===== config.mk =====
export PLATFORM = ihp-sg13g2
export DESIGN_NAME = brc_arbiter_flat
export DESIGN_NICKNAME = d
export VERILOG_FILES = /design/src/rtl/brc_pkg.sv /design/src/rtl/brc_arbiter_if.sv /design/src/rtl/brc.sv /design/src/rtl/rr_arb2.sv /design/src/rtl/brc_arbiter.sv /design/src/flat_wrapper.sv
export SDC_FILE = /design/constraint.sdc
export NUM_CORES = 1
export LEC_CHECK = 0
export ABC_AREA = 1
export BUFFER_PORTS_ARGS = -buffer_cell sg13g2_buf_4
export CAP_MARGIN = 15
export CORE_MARGIN = 18
export CORE_UTILIZATION = 54
export DETAILED_ROUTE_END_ITERATION = 16
export GPL_TIMING_DRIVEN = 0
export PLACE_DENSITY = 0.9
export SLEW_MARGIN = 20
export SYNTH_ARGS = -nofsm -noshare
export SYNTH_HDL_FRONTEND = slang
export SYNTH_SLANG_ARGS = --single-unit

===== constraint.sdc =====
create_clock -name i_clk -period 1.9 [get_ports i_clk]
set_input_delay 0.285 -clock i_clk [delete_from_list [all_inputs] [get_ports i_clk]]
set_output_delay 0.285 -clock i_clk [all_outputs]
set_load 0.02 [all_outputs]

===== src/rtl/brc_pkg.sv =====
// Shared types and constants for the branch-comparator arbiter slice.
package brc_pkg;

    localparam int unsigned NUM_PORTS = 2;
    localparam int unsigned OP_WIDTH  = 3;

    typedef enum logic [OP_WIDTH-1:0] {
        OP_EQ  = 3'b000,
        OP_NE  = 3'b001,
        OP_LT  = 3'b100,
        OP_GE  = 3'b101,
        OP_LTU = 3'b110,
        OP_GEU = 3'b111
    } cmp_op_e;

    typedef enum logic [1:0] {
        IDLE,
        CMP,
        RSP
    } arb_state_e;

endpackage


===== src/rtl/brc_arbiter_if.sv =====
// Request/response bundle between the two requesters and brc_arbiter.
interface brc_arbiter_if
    import brc_pkg::*;
#(
    parameter int unsigned DATA_WIDTH = 32,
    parameter int unsigned TAG_WIDTH  = 5,
    parameter int unsigned CNT_WIDTH  = 16
);
    logic [NUM_PORTS-1:0]                 i_req_valid;
    logic [NUM_PORTS-1:0]                 o_req_ready;
    logic [NUM_PORTS-1:0][DATA_WIDTH-1:0] i_req_rs1;
    logic [NUM_PORTS-1:0][DATA_WIDTH-1:0] i_req_rs2;
    logic [NUM_PORTS-1:0][OP_WIDTH-1:0]   i_req_op;
    logic [NUM_PORTS-1:0][TAG_WIDTH-1:0]  i_req_tag;
    logic [NUM_PORTS-1:0]                 o_rsp_valid;
    logic [NUM_PORTS-1:0]                 i_rsp_ready;
    logic                                 o_rsp_result;
    logic                                 o_rsp_illegal;
    logic [TAG_WIDTH-1:0]                 o_rsp_tag;
    logic [CNT_WIDTH-1:0]                 o_conflict_cnt;

    modport slave (
        input  i_req_valid, i_req_rs1, i_req_rs2, i_req_op, i_req_tag, i_rsp_ready,
        output o_req_ready, o_rsp_valid, o_rsp_result, o_rsp_illegal, o_rsp_tag, o_conflict_cnt
    );

    modport master (
        output i_req_valid, i_req_rs1, i_req_rs2, i_req_op, i_req_tag, i_rsp_ready,
        input  o_req_ready, o_rsp_valid, o_rsp_result, o_rsp_illegal, o_rsp_tag, o_conflict_cnt
    );
endinterface


===== src/rtl/brc.sv =====
// 32-bit branch comparator: equality plus signed/unsigned less-than.
module brc (
    input  logic [31:0] i_rs1,
    input  logic [31:0] i_rs2,
    input  logic        i_br_un,
    output logic        o_br_eq,
    output logic        o_br_lt
);
    assign o_br_eq = (i_rs1 == i_rs2);
    assign o_br_lt = i_br_un ? (i_rs1 < i_rs2) : ($signed(i_rs1) < $signed(i_rs2));
endmodule


===== src/rtl/rr_arb2.sv =====
// Two-port round-robin grant; the last winner loses the next tie.
module rr_arb2 (
    input  logic       clk,
    input  logic       reset,
    input  logic       en,
    input  logic [1:0] req,
    output logic [1:0] grant_c
);
    logic last_grant;

    always_comb begin
        grant_c = 2'b00;
        if (en) begin
            case (req)
                2'b01:   grant_c = 2'b01;
                2'b10:   grant_c = 2'b10;
                2'b11:   grant_c = last_grant ? 2'b01 : 2'b10;
                default: grant_c = 2'b00;
            endcase
        end
    end

    // Reset to port 1 so port 0 wins the first tie.
    always_ff @(posedge clk) begin
        if (reset) begin
            last_grant <= 1'b1;
        end else if (|grant_c) begin
            last_grant <= grant_c[1];
        end
    end
endmodule


===== src/rtl/brc_arbiter.sv =====
// Shares one brc comparator between the branch unit (port 0) and the ALU
// set-less-than path (port 1): arbitrate, compare, return a 1-bit result.
module brc_arbiter
    import brc_pkg::*;
#(
    parameter int unsigned DATA_WIDTH = 32,
    parameter int unsigned TAG_WIDTH  = 5,
    parameter int unsigned CNT_WIDTH  = 16
) (
    input  logic          i_clk,
    input  logic          i_reset,
    brc_arbiter_if.slave  bus
);
    arb_state_e                state_q, state_d;
    logic [NUM_PORTS-1:0]      grant_c;
    logic                      accept_c;
    logic                      owner_c;

    logic [DATA_WIDTH-1:0]     rs1_q, rs2_q;
    logic [OP_WIDTH-1:0]       op_q;
    logic [TAG_WIDTH-1:0]      tag_q;
    logic                      owner_q;

    logic                      br_eq_c, br_lt_c;
    logic                      result_c, illegal_c;

    logic [NUM_PORTS-1:0]      rsp_valid_q;
    logic                      rsp_result_q, rsp_illegal_q;
    logic [TAG_WIDTH-1:0]      rsp_tag_q;
    logic [CNT_WIDTH-1:0]      cnt_q;

    rr_arb2 u_rr_arb2 (
        .clk     (i_clk),
        .reset   (i_reset),
        .en      (state_q == IDLE),
        .req     (bus.i_req_valid),
        .grant_c (grant_c)
    );

    assign bus.o_req_ready = grant_c;
    assign accept_c        = |(grant_c & bus.i_req_valid);
    assign owner_c         = grant_c[1];

    brc u_brc (
        .i_rs1   (rs1_q),
        .i_rs2   (rs2_q),
        .i_br_un (op_q[1]),
        .o_br_eq (br_eq_c),
        .o_br_lt (br_lt_c)
    );

    always_ff @(posedge i_clk) begin
        if (i_reset) begin
            state_q <= IDLE;
        end else begin
            state_q <= state_d;
        end
    end

    always_comb begin
        state_d = state_q;
        case (state_q)
            IDLE:    if (accept_c) state_d = CMP;
            CMP:     state_d = RSP;
            RSP:     if (bus.i_rsp_ready[owner_q]) state_d = IDLE;
            default: state_d = IDLE;
        endcase
    end

    always_ff @(posedge i_clk) begin
        if (i_reset) begin
            rs1_q   <= '0;
            rs2_q   <= '0;
            op_q    <= '0;
            tag_q   <= '0;
            owner_q <= 1'b0;
        end else if (accept_c) begin
            rs1_q   <= bus.i_req_rs1[owner_c];
            rs2_q   <= bus.i_req_rs2[owner_c];
            op_q    <= bus.i_req_op[owner_c];
            tag_q   <= bus.i_req_tag[owner_c];
            owner_q <= owner_c;
        end
    end

    // funct3 decode; the 01x codes have no comparison meaning.
    always_comb begin
        result_c  = 1'b0;
        illegal_c = 1'b0;
        case (cmp_op_e'(op_q))
            OP_EQ:         result_c  = br_eq_c;
            OP_NE:         result_c  = ~br_eq_c;
            OP_LT, OP_LTU: result_c  = br_lt_c;
            OP_GE, OP_GEU: result_c  = ~br_lt_c;
            default:       illegal_c = 1'b1;
        endcase
    end

    always_ff @(posedge i_clk) begin
        if (i_reset) begin
            rsp_valid_q   <= '0;
            rsp_result_q  <= 1'b0;
            rsp_illegal_q <= 1'b0;
            rsp_tag_q     <= '0;
        end else if (state_q == CMP) begin
            rsp_valid_q   <= {owner_q, ~owner_q};
            rsp_result_q  <= result_c;
            rsp_illegal_q <= illegal_c;
            rsp_tag_q     <= tag_q;
        end else if ((state_q == RSP) && bus.i_rsp_ready[owner_q]) begin
            rsp_valid_q   <= '0;
        end
    end

    always_ff @(posedge i_clk) begin
        if (i_reset) begin
            cnt_q <= '0;
        end else if ((state_q == IDLE) && (&bus.i_req_valid) && !(&cnt_q)) begin
            cnt_q <= cnt_q + CNT_WIDTH'(1);
        end
    end

    assign bus.o_rsp_valid    = rsp_valid_q;
    assign bus.o_rsp_result   = rsp_result_q;
    assign bus.o_rsp_illegal  = rsp_illegal_q;
    assign bus.o_rsp_tag      = rsp_tag_q;
    assign bus.o_conflict_cnt = cnt_q;
endmodule


===== src/flat_wrapper.sv =====
// flat-port wrapper written by rule: the top's interface ports become plain ports
module brc_arbiter_flat import brc_pkg::*;
#(
    parameter int unsigned DATA_WIDTH = 32,
    parameter int unsigned TAG_WIDTH  = 5,
    parameter int unsigned CNT_WIDTH  = 16
)
  (i_clk, i_reset, bus_i_req_valid, bus_i_req_rs1, bus_i_req_rs2, bus_i_req_op, bus_i_req_tag, bus_i_rsp_ready, bus_o_req_ready, bus_o_rsp_valid, bus_o_rsp_result, bus_o_rsp_illegal, bus_o_rsp_tag, bus_o_conflict_cnt);
  brc_arbiter_if #(.DATA_WIDTH(DATA_WIDTH), .TAG_WIDTH(TAG_WIDTH), .CNT_WIDTH(CNT_WIDTH)) bus_i ();
  input  logic i_clk;
  input  logic i_reset;
  input wire logic [$bits(bus_i.i_req_valid)-1:0] bus_i_req_valid;
  input wire logic [$bits(bus_i.i_req_rs1)-1:0] bus_i_req_rs1;
  input wire logic [$bits(bus_i.i_req_rs2)-1:0] bus_i_req_rs2;
  input wire logic [$bits(bus_i.i_req_op)-1:0] bus_i_req_op;
  input wire logic [$bits(bus_i.i_req_tag)-1:0] bus_i_req_tag;
  input wire logic [$bits(bus_i.i_rsp_ready)-1:0] bus_i_rsp_ready;
  output wire logic [$bits(bus_i.o_req_ready)-1:0] bus_o_req_ready;
  output wire logic [$bits(bus_i.o_rsp_valid)-1:0] bus_o_rsp_valid;
  output wire logic [$bits(bus_i.o_rsp_result)-1:0] bus_o_rsp_result;
  output wire logic [$bits(bus_i.o_rsp_illegal)-1:0] bus_o_rsp_illegal;
  output wire logic [$bits(bus_i.o_rsp_tag)-1:0] bus_o_rsp_tag;
  output wire logic [$bits(bus_i.o_conflict_cnt)-1:0] bus_o_conflict_cnt;
  assign bus_i.i_req_valid = bus_i_req_valid;
  assign bus_i.i_req_rs1 = bus_i_req_rs1;
  assign bus_i.i_req_rs2 = bus_i_req_rs2;
  assign bus_i.i_req_op = bus_i_req_op;
  assign bus_i.i_req_tag = bus_i_req_tag;
  assign bus_i.i_rsp_ready = bus_i_rsp_ready;
  assign bus_o_req_ready = bus_i.o_req_ready;
  assign bus_o_rsp_valid = bus_i.o_rsp_valid;
  assign bus_o_rsp_result = bus_i.o_rsp_result;
  assign bus_o_rsp_illegal = bus_i.o_rsp_illegal;
  assign bus_o_rsp_tag = bus_i.o_rsp_tag;
  assign bus_o_conflict_cnt = bus_i.o_conflict_cnt;
  brc_arbiter #(.DATA_WIDTH(DATA_WIDTH), .TAG_WIDTH(TAG_WIDTH), .CNT_WIDTH(CNT_WIDTH)) u_core (.i_clk(i_clk), .i_reset(i_reset), .bus(bus_i));
endmodule

Word level (Yosys, flattened, before mapping)
Index checks and enable logic that the tools add are counted.
Storage, ports and cells
  flip-flop bits (word level): 101
  latch bits: 0
  RAM bits: 0
  memory bits (read-only): 0
  output and inout bits: 27
  word-level logic and storage cells: 70
  memories: 0
Cells by class
  add/sub/neg operators: 1
  multiply operators: 0
  divide/modulo/power cells: 0
  $lt $le $gt $ge: 4
  equality and inequality tests: 13
  shifts and indexed selects: 0
  muxes and demuxes: 21
  bitwise gates (word level): 4
  reductions and logical operators: 15
Operators with widths (number)
  32-bit 2-to-1 mux: 4
  32-bit less-than comparator: 2
  32-bit == test: 1
  16-bit by 1-bit adder with 16-bit output, second input constant: 1
  16-bit AND reduction: 1
  3-bit == test, second input constant: 4
  2-bit 2-to-1 mux: 6
  2-bit one-hot mux with 3 select lines: 2
  5-bit 2-to-1 mux: 2
  2-bit OR reduction: 4
  2-bit == test, second input constant: 3
  3-bit 2-to-1 mux: 2
  6-bit OR reduction: 1
  2-bit by 1-bit == test with 1-bit output, second input constant: 2
  1-bit by 2-bit less-than comparator with 1-bit output, second input constant: 2
  1-bit 2-to-1 mux: 4
  2-bit by 1-bit inequality test with 1-bit output, second input constant: 2
  1-bit one-hot mux with 4 select lines: 1
  2-bit AND reduction: 2
  3-bit by 1-bit == test with 1-bit output, second input constant: 1
  1-bit logical AND: 3
  3-bit zero test: 1
  1-bit NOT: 3
  2-bit bitwise AND: 1
  other kinds (3): 3

Depth between registers and ports, before layout
Gate-level depths: netlist (run 1).
  depth after elaboration: 7
  gate-level depth with buffers: 21

Modules after synthesis
From an unflattened synthesis (run 1), not the netlist that was laid out.
Second synthesis, totals
  cell total of the unflattened synthesis: 799
  area total of the unflattened synthesis: 10904.2 sq um
Modules (own cells, without submodules)
  brc_arbiter: instances 1, cells an instance 576, area each 9081.0 sq um, sequential area each 4898.9 sq um
  brc: instances 1, cells an instance 211, area each 1668.9 sq um, sequential area each 0.0 sq um
  rr_arb2: instances 1, cells an instance 12, area each 154.2 sq um, sequential area each 49.0 sq um

Worst setup path after synthesis (run 1)
Ideal clock, no wire load.
  path kind: register to register
  from: register u_core.cnt_q[2] (netlist: u_core.bus.o_conflict_cnt[2])
  to: register u_core.cnt_q[7] (netlist: u_core.bus.o_conflict_cnt[7])
  data arrival time: 1444 ps
  slack: 330 ps
  stages on the path, launching flop included: 18
  buffers on the path: 0
  cells stage by stage: dfrbpq_1 -> inv_4 -> nor4_2 -> nand4_1 -> nor2b_2 -> nand2_2 -> nor2_2 -> nand2_2 -> nor2b_2 -> nand2_2 -> nor2b_2 -> a21oi_2 -> nand2_2 -> inv_2 -> nand2_2 -> nor2b_2 -> nor2_2 -> nor3_1
Between the ends
  word-level cells in the longest chain between the ends: 3
  elaborated cells on any way between the ends: 4
RTL lines
  from (decl): line brc_arbiter.sv:30  | logic [CNT_WIDTH-1:0] cnt_q;
  from (signal assigned): line brc_arbiter.sv:119  | cnt_q <= cnt_q + CNT_WIDTH'(1);
  branches (longest 3 deep; another with 16-bit by 1-bit adder with 16-bit output)
Parallel ways; which one is timed is not known.
A chain may end at the register's enable or synchronous reset.

Worst setup path in the final report (run 1)
  from: register u_core.cnt_q[0] (netlist: u_core.bus.o_conflict_cnt[0])
  to: register u_core.cnt_q[7] (netlist: u_core.bus.o_conflict_cnt[7])
Same word-level chain as after synthesis.

==> summary.txt, run 1 <==
Pwr
  – Power Total: 6.198 mW
  – Leakage Power: 393.6 nW
  – VDD IR max: 7622 uV
  – Pwr dens: 408.1 nW/um^2

Route
  – Top Layer Used: Metal5
  – Iteration-0 DRC Markers: 370
  – First-pass DRT Iterations: 5
  – Routed vias/inst: 5.379
  – Metal2 WL: 15190 um
  – Via count: 6197
  – Routed WL per cell: 24.26 um
  – Routed Wire Length: 27950 um
  – # DRC: 0
  – Final ANT Viol Nets: 0
  – Metal4 WL post-DR: 1146 um
  – Wire length on Metal3: 11600 um

Global route
  – Total track usage: 12.01%
  – First-pass GRT wire length: 42410 um
  – Initial antenna violation count: 0
  – Vias in the first global route: 6095
  – Largest net degree at the start of global routing: 17
  – Gr ovfl total: 0

Worst setup path
  – Crit-path slowest cell: dfrbpq_1
  – Critical path peak fanout: 6
  – Startpoint types: register
  – Slowest stage delay, CP: 230 ps
  – CP most frequent cell: nand2_2
  – Required @ worst endpoint: 2070 ps
  – Critical path launch point: u_core.bus.o_conflict_cnt[0]
  – CP cell instances: nand2_2 -> nor4_2 -> nand4_1 -> nor2b_2 -> nand2_2 -> nor2_2 -> nand2_2 -> nor2b_2 -> nand2_2 -> nor2b_2 -> a21oi_2 -> nand2_2 -> inv_2 -> nand2_2 -> nor2b_2 -> nor2_2 -> nor3_1
  – Kind of critical path: register to register
  – Critical Path End Type: register
  – Worst Path Arrival: 1960 ps
  – Reg-to-Reg Start: u_core.bus.o_conflict_cnt[0]

Hold path
  – Hold path startpoint: bus_i_req_rs1[60]
  – Hold crit path type: input pin to register

Yosys
  – Register area share after synthesis: 45.78%
  – Avg Cell Area, Syn: 13.38 sq um
  – Cells after Synth: 808
  – Flops & latches, synth: 101
  – Syn. warnings: 1
  – Cell area after synthesis: 10810 sq um
  – Distinct cell type count after synthesis: 31
  – Top-count cell post-synth: nand2b_1
  – Ranking of synthesized cells by area: dfrbpq_1 (46%), nand2b_1 (10%), o21ai_1 (9.0%)
  – Area leader, netlist: dfrbpq_1
  – Yosys top cell area share: 45.78%
  – Synth Flop Type: dfrbpq_1
  – Synth top cells by count: nand2b_1 (120), nand2_1 (108), o21ai_1 (107), dfrbpq_1 (101), nor2_1 (85)

Timing
  – Final Hold Viols: 0
  – Fmax: 557.7 MHz
  – Fin Hold WS: 202.7 ps
  – Final worst setup slack: 107.0 ps
  – Setup Viol. Count Final: 0
  – Total negative slack: 0 ps
  – Period utilisation layout: 94.37%
  – Shortest period the worst path allows: 1793 ps
  – Slew @ Worst Pin: 246.2 ps
  – Layout Skew: 7.343 ps
  – Pins over their slew limit: 0
  – Relative slew slack: 90.18%
  – Max-fanout violation count: 1

Placement
  – GPL Wtd Cong: 0.5648
  – DP HPWL: 22830 um
  – Placed Area: 14340 sq um
  – Pre-CTS setup slack: 42.01 ps
  – PortBufs: 176

Cells and area
  – Area Overhead vs Synth: 40.52%
  – Nets: 1293
  – Share of layout cells above drive strength 1: 18.84%
  – Finished Cell Area: 15190 sq um
  – Antenna Cells: 0

Floorplanning
  – Well Taps: 0
  – Io pins: 177
  – Die area: 31500 sq um
  – Die Y: 177.5 um
  – CORE AREA: 19740 sq um
  – FP Rows: 37
  – Starting Density: 54.76%
  – Die span in x: 177.5 um

Run
  – Number of max-cap violations: 0

Clock network
  – Clk root buf: buf_8
  – Inserted Clock Buffers: 17
  – Post-CTS Hold Fix Bufs: 0
  – Clk sink count: 101
  – Clock transition at path regs: 30 ps
  – H-Tree Depth: 4
  – Clock Path Buffers: 2
  – Worst-Skew Late Latency: 290 ps
  – CTS tree: built

Run status
  – Status: finished with violations
  – Failing checks: fanout limit
-- cell usage in the layout (no fill, tap or decap), drive strengths merged --
cell type	netlist	layout
o21ai	107	107
a21o	3	3
nand3	64	64
nor3	18	18
and2	3	3
dfrbpq	101	101
nor2b	9	9
nand2	115	115
nand3b	5	5
tiehi	1	101
nand2b	121	121
inv	87	98
a22oi	4	4
a21oi	32	32
or2	1	1
xor2	3	3
buf	36	269
nand4	4	4
and3	3	3
nor4	4	4
nor2	87	87
-- critical path, delay by kind of cell, from the launching register on --
kind | cells | cell delay, ps
buf+inv | 1 | 50
simple gates | 15 | 1250
flops | 1 | 230
compound gates | 1 | 140
-- registers in the layout (all words and copies together), names as in the netlist --
| name | count |
|---|---|
| u_core.state_q | 2 |
| u_core.op_q | 3 |
| u_core.bus.o_rsp_illegal | 1 |
| u_core.owner_q | 1 |
| u_core.u_rr_arb2.last_grant | 1 |
| u_core.bus.o_rsp_result | 1 |
| u_core.bus.o_rsp_valid | 2 |
| u_core.bus.o_rsp_tag | 5 |
| u_core.tag_q | 5 |
| u_core.bus.o_conflict_cnt | 16 |
| u_core.rs1_q | 32 |
| u_core.rs2_q | 32 |
-- what timing repair did --
action,4_1_cts,5_1_grt
setup buffers,0,6
setup endpoints to repair,0,5
resized for setup,0,0
-- cell families (layout without fill, tap and decap cells) --
logic type	after synthesis	in the layout	share of synthesized area (%)
simple gates	434	434	34.20
other cells	1	101	0.06715
buf+inv	123	367	7.084
compound gates	146	146	12.47
flops	101	101	45.78
xor+xnor	3	3	0.4029
-- through the flow --
stage,utilization (%),cells
floorplan,-,908
global placement,71.38,1084
detailed placement,72.63,1118
CTS,76.73,1146
global route,76.95,1152
finish,76.95,1152
-- cell type report --
cell class	count	area, sq um
multi-input combinational	583	5088
sequential	101	4948
fill	902	4549
timing repair buffer	216	2845
clock buffer	17	749.3
tie	101	733.0
inverter	87	488.1
buffer	36	277.6
clock inverter	11	59.88
-- per-layer routing --
metal | vias to the layer above | GRT usage, %
Metal3 | 166 | 17.98
Metal5 | - | 0
Metal1 | 3268 | -
Metal4 | 5 | 0.2593
Metal2 | 2758 | 31.36
-- where the power goes --
group / switching [mW] / internal (mW)
clock: 0.654 / 1.28
combinational: 0.589 / 0.470
sequential: 0.0746 / 3.13
total: 1.32 / 4.88
-- final timing paths --
path | endpoint | slack (ps) | cells after the start
max | u_core.bus.o_conflict_cnt[7] | 110 | 17
min | u_core.rs1_q[28] | 200 | 3
max reg2reg | u_core.bus.o_conflict_cnt[7] | 110 | 17
min reg2reg | u_core.bus.o_rsp_tag[0] | 290 | 2
(Power assumes the default switching activity.)
==> inputs of run 2 (changes only) <==
--- a/config.mk
+++ b/config.mk
@@ -8,11 +8,13 @@
 export ABC_AREA = 1
 export BUFFER_PORTS_ARGS = -buffer_cell sg13g2_buf_4
 export CAP_MARGIN = 15
+export CELL_PAD_IN_SITES_DETAIL_PLACEMENT = 0
+export CELL_PAD_IN_SITES_GLOBAL_PLACEMENT = 1
 export CORE_MARGIN = 18
-export CORE_UTILIZATION = 54
+export CORE_UTILIZATION = 41
 export DETAILED_ROUTE_END_ITERATION = 16
 export GPL_TIMING_DRIVEN = 0
-export PLACE_DENSITY = 0.9
+export PLACE_DENSITY = 0.91
 export SLEW_MARGIN = 20
 export SYNTH_ARGS = -nofsm -noshare
 export SYNTH_HDL_FRONTEND = slang
==> constraint.sdc (replaced) <==
create_clock -name i_clk -period 1.9 [get_ports i_clk]
set_input_delay 0.285 -clock i_clk [delete_from_list [all_inputs] [get_ports i_clk]]
set_output_delay 0.285 -clock i_clk [all_outputs]
set_load 0.005 [all_outputs]
==> summary.txt, run 2 (synthesis gave the netlist of run 1 again) <==
Worst setup path
  – Kind of critical path: register to output pin
  – Startpoint types: register
  – Critical Path End Type: output pin
  – Crit-path slowest cell: dfrbpq_1
  – CP most frequent cell: buf_1
  – Reg-to-Reg Start: u_core.bus.o_conflict_cnt[2]
  – Critical path peak fanout: 7
  – Required @ worst endpoint: 1620 ps
  – Critical Path Stages: 7
  – Critical path launch point: u_core.state_q[1]
  – R2R Setup Slk: 160 ps
  – WP buf/inv: 4
  – Worst Path Arrival: 1470 ps
  – Setup crit end: bus_o_req_ready[1]
  – CP cell instances: nor2_1 -> and2_1 -> nand2_1 -> buf_1 -> inv_1 -> buf_1 -> buf_4
  – CP delay by family, top: buffers and inverters
  – Slowest stage delay, CP: 200 ps
  – Worst R2R End: u_core.bus.o_conflict_cnt[6]
  – Reg2Reg Depth: 16

Clock network
  – Post-CTS Hold Fix Bufs: 0
  – CTS resizes: 0
  – Clk root buf: buf_8
  – Clock Path Buffers: 2
  – Clock transition at path regs: 30 ps
  – Clk sink count: 101
  – Inserted Clock Buffers: 17
  – H-Tree Depth: 4
  – Worst-Skew Late Latency: 310 ps
  – Setup Buffers After CTS: 0
  – CTS tree: built

Floorplanning
  – FP Rows: 42
  – Well Taps: 0
  – CORE AREA: 25680 sq um
  – Die span in x: 198.4 um
  – Starting Density: 42.09%
  – Io pins: 177
  – Die Y: 198.4 um
  – Die area: 39350 sq um

Route
  – First-pass DRT Iterations: 4
  – Routed WL per cell: 24.66 um
  – Routed vias/inst: 5.199
  – # DRC: 0
  – Routed Wire Length: 28260 um
  – Final ANT Viol Nets: 0
  – Iteration-0 DRC Markers: 279
  – Via count: 5958

Pwr
  – Power Total: 6.180 mW
  – VDD IR max: 31790 uV
  – Logic pwr share: 16.8%
  – Net Sw Power: 1.299 mW
  – Sequential share of power: 51.9%
  – Switching Share: 21.02%
  – Pwr dens: 407.9 nW/um^2
  – Internal power: 4.881 mW
  – Leakage Power: 745.2 nW
  – Clock power frac: 31.3%

Cells and area
  – Most common cell after layout, fill and taps aside: buf_4
  – Multi-input logic area: 5088 sq um
  – Final core occ: 58.99%
  – Finished Cell Area: 15150 sq um
  – Reg area: 4948 sq um
  – Post-Layout Cell Count: 1146
  – Share of layout cells above drive strength 1: 19.20%
  – Nets: 1287
  – Most frequent cells in the layout: buf_4 (176), nand2b_1 (120), nand2_1 (108), o21ai_1 (107)
  – Area Overhead vs Synth: 40.17%
  – Fillers: 1477
  – Antenna Cells: 0

Global route
  – Total track usage: 9.763%
  – Largest net degree at the start of global routing: 17
  – Vias in the first global route: 6159
  – Gr ovfl total: 0
  – Initial antenna violation count: 0
  – First-pass GRT wire length: 42870 um

Placement
  – PortBufs: 176
  – Pre-CTS setup slack: -45.66 ps
  – Placed cells: 1118
  – GPL Wtd Cong: 0.5366
  – Placed Area: 14340 sq um
  – DP HPWL: 23660 um

Timing
  – Max-fanout violation count: 1
  – Relative slew slack: 89.84%
  – Fmax: 570.1 MHz
  – Shortest period the worst path allows: 1754 ps
  – Total negative slack: 0 ps
  – Final Hold Viols: 0
  – RSZ-0062 raised after global routing: false
  – Pins over their slew limit: 0
  – Period utilisation layout: 92.32%
  – Fin Hold WS: 193.5 ps
  – Final worst setup slack: 145.9 ps
  – Layout Skew: 7.826 ps
  – Setup Viol. Count Final: 0
  – Slew @ Worst Pin: 254.7 ps

Hold path
  – Hold crit path type: input pin to register

Run
  – Number of max-cap violations: 0

Run status
  – Status: finished with violations
  – Failing checks: fanout limit
[run 2: worst min-delay path by stage]
stage	start	endpoint	slack, ps	depth (start not counted)
6_report	bus_i_req_rs2[35]	u_core.rs2_q[3]	190	3
4_1_cts	bus_i_req_rs2[35]	u_core.rs2_q[3]	170	3
5_1_grt	bus_i_req_rs2[41]	u_core.rs2_q[9]	180	3
3_5_place_dp	u_core.tag_q[1]	u_core.bus.o_rsp_tag[1]	280	2
3_3_place_gp	u_core.tag_q[4]	u_core.bus.o_rsp_tag[4]	270	2
2_1_floorplan	u_core.tag_q[0]	u_core.bus.o_rsp_tag[0]	270	2
[run 2: worst min-delay path: cells and delay by family]
family	cells	cell delay [ps]
buffers and inverters	1	60
AO/OA/AOI/OAI	1	60
AND/OR/NAND/NOR	1	60
[run 2: per-layer routing]
metal	up-vias	GRT usage [%]	wire [um]
Metal3	77	15.73	12620
Metal1	3250	-	-
Metal5	-	0	5
Metal4	2	0.01128	306
Metal2	2629	24.22	15330
[run 2: power by group through the flow]
stage	Clock (mW)	Combinational, mW	Sequential [mW]
finish	1.93	1.04	3.21
global route	2.04	1.17	3.22
CTS	1.96	1.04	3.21
detailed placement	0	1.03	3.23
global placement	0	0.985	3.22
floorplan	0	0.608	3.21
[run 2: cell type report]
cell class,count,share of cell area (%)
flip-flops and latches,101,32.66
multi-input cells,583,33.58
plain buffers,36,1.832
repair buffers,210,18.53
inverters,87,3.222
clock buffers,17,4.946
tie cells,101,4.838
clock inverters,11,0.3952
==> inputs of run 3 (changes only) <==
--- a/config.mk
+++ b/config.mk
@@ -15,7 +15,7 @@
 export DETAILED_ROUTE_END_ITERATION = 16
 export GPL_TIMING_DRIVEN = 0
 export PLACE_DENSITY = 0.91
-export SLEW_MARGIN = 20
+export SETUP_SLACK_MARGIN = 0.5
 export SYNTH_ARGS = -nofsm -noshare
 export SYNTH_HDL_FRONTEND = slang
 export SYNTH_SLANG_ARGS = --single-unit
==> summary.txt, run 3 (synthesis gave the netlist of run 1 again) <==
Hold path
  – Hold crit path type: input pin to register
  – WHS Path Cells: 3

Route
  – Routed vias/inst: 5.154
  – Metal4 WL post-DR: 675 um
  – First-pass DRT Iterations: 5
  – Wire length on Metal3: 12940 um
  – Routed WL per cell: 24.21 um
  – Via count: 6210
  – Routed Wire Length: 29180 um
  – Iteration-0 DRC Markers: 305
  – # DRC: 0
  – Final ANT Viol Nets: 0
  – Metal2 WL: 15560 um

Worst setup path
  – Required @ worst endpoint: 2090 ps
  – WP buf/inv: 3
  – Crit-path slowest cell: dfrbpq_2
  – Worst Path Arrival: 1850 ps
  – Critical Path End Type: register
  – Reg2Reg Depth: 17
  – Slowest stage delay, CP: 210 ps
  – Critical Path Stages: 17
  – Critical path peak fanout: 4
  – CP delay by family, top: simple AND/OR/NAND/NOR gates
  – Startpoint types: register
  – Kind of critical path: register to register
  – CP cell instances: inv_4 -> nor4_2 -> nand4_1 -> nor2b_2 -> nand2_2 -> nor2_2 -> nand2_2 -> nor2b_2 -> nand2_2 -> nor2b_2 -> a21oi_2 -> buf_8 -> inv_8 -> nor2b_2 -> nand2_2 -> nand2_2 -> and3_1
  – CP most frequent cell: nand2_2

Floorplanning
  – Die span in x: 198.4 um
  – FP Rows: 42
  – Io pins: 177
  – Well Taps: 0
  – Die area: 39350 sq um
  – Die Y: 198.4 um
  – Starting Density: 42.09%
  – CORE AREA: 25680 sq um

Global route
  – Gr ovfl total: 0
  – Total track usage: 9.986%
  – First-pass GRT wire length: 44110 um
  – Largest net degree at the start of global routing: 17
  – Vias in the first global route: 6472
  – Initial antenna violation count: 0

Clock network
  – Worst-Skew Late Latency: 310 ps
  – H-Tree Depth: 4
  – Clk root buf: buf_8
  – Clock transition at path regs: 30 ps
  – Clk sink count: 101
  – Inserted Clock Buffers: 17
  – Clock Path Buffers: 2
  – CTS tree: built
  – Post-CTS Hold Fix Bufs: 0

Cells and area
  – Area Overhead vs Synth: 48.36%
  – Most frequent cells in the layout: buf_4 (186), nand2b_1 (120), o21ai_1 (107), tiehi (101)
  – Multi-input logic area: 5305 sq um
  – Antenna Cells: 0
  – Reg area: 4966 sq um
  – Nets: 1346
  – Fillers: 1374
  – Share of layout cells above drive strength 1: 25.98%
  – Most common cell after layout, fill and taps aside: buf_4

Timing
  – Slew @ Worst Pin: 281.6 ps
  – Period utilisation layout: 87.35%
  – Fin Hold WS: 194.9 ps
  – Final Hold Viols: 0
  – Max-fanout violation count: 1
  – Setup Viol. Count Final: 0
  – Pins over their slew limit: 0
  – Layout Skew: 13.03 ps
  – Fmax: 602.6 MHz
  – Shortest period the worst path allows: 1660 ps
  – Final worst setup slack: 240.4 ps
  – Relative slew slack: 88.77%
  – RSZ-0062 raised after global routing: true

Pwr
  – VDD IR max: 14230 uV
  – Pwr dens: 393.0 nW/um^2
  – Leakage Power: 715.4 nW

Placement
  – Pre-CTS setup slack: -59.88 ps
  – PortBufs: 176
  – DP HPWL: 23300 um
  – GPL Wtd Cong: 0.5246

Run status
  – Failing checks: fanout limit
  – Status: finished with violations

Run
  – Number of max-cap violations: 0
-- run 3: cell types whose count changed in the layout (fill, tap and decap cells not counted), sizes merged --
cell | before | now
buf | 263 | 322
-- run 3: routing by layer --
layer	vias up	global-route usage, %	part of all wire (%)
Metal1	3374	-	-
Metal2	2705	24.47	53
Metal3	129	16.31	44
Metal4	2	0.03383	2.3
Metal5	-	0	0.017
-- run 3: stage by stage --
stage | total power [mW] | setup TNS [ps] | cells | utilization [%] | instance area, sq um
global route | 6.563 | 0 | 1205 | 62.44 | 16040
detailed placement | 4.258 | -159.7 | 1118 | 55.85 | 14340
finish | 6.302 | 0 | 1205 | 62.44 | 16040
global placement | 4.207 | 0 | 1084 | 54.89 | 14100
CTS | 6.280 | 0 | 1189 | 61.21 | 15720
floorplan | 3.817 | 0 | 908 | - | 11540
-- run 3: where the power goes --
| group | switching (mW) | internal [mW] |
|---|---|---|
| logic | 0.609 | 0.549 |
| registers | 0.0750 | 3.14 |
| clock network | 0.653 | 1.28 |
-- run 3: worst min-delay path, delay by kind of cell --
family	cells	cell delay, ps
AOI/OAI and AO/OA	1	70
buffers and inverters	1	60
and+or+nand+nor	1	60
-- run 3: layout make-up --
| type | instances | area share [%] |
|---|---|---|
| multi-input combinational | 583 | 33.08 |
| clock inverter | 11 | 0.3734 |
| timing repair buffer | 269 | 20.97 |
| buffer | 36 | 2.071 |
| clock buffer | 17 | 4.673 |
| sequential | 101 | 30.97 |
| inverter | 87 | 3.293 |
| tie | 101 | 4.571 |
-- run 3: worst paths after layout --
kind	start	end	slack, ps
worst max-delay path	u_core.bus.o_conflict_cnt[2]	u_core.bus.o_conflict_cnt[10]	240
worst max register to register	u_core.bus.o_conflict_cnt[2]	u_core.bus.o_conflict_cnt[10]	240
worst min register to register	u_core.tag_q[0]	u_core.bus.o_rsp_tag[0]	290
worst min-delay path	bus_i_req_rs1[60]	u_core.rs1_q[28]	190
-- run 3: what timing repair did --
action	in CTS	in global routing
pin swaps	21	31
setup buffers	43	16
hold endpoints to repair	0	0
endpoints found under the setup margin	82	80
gates resized for setup	58	55
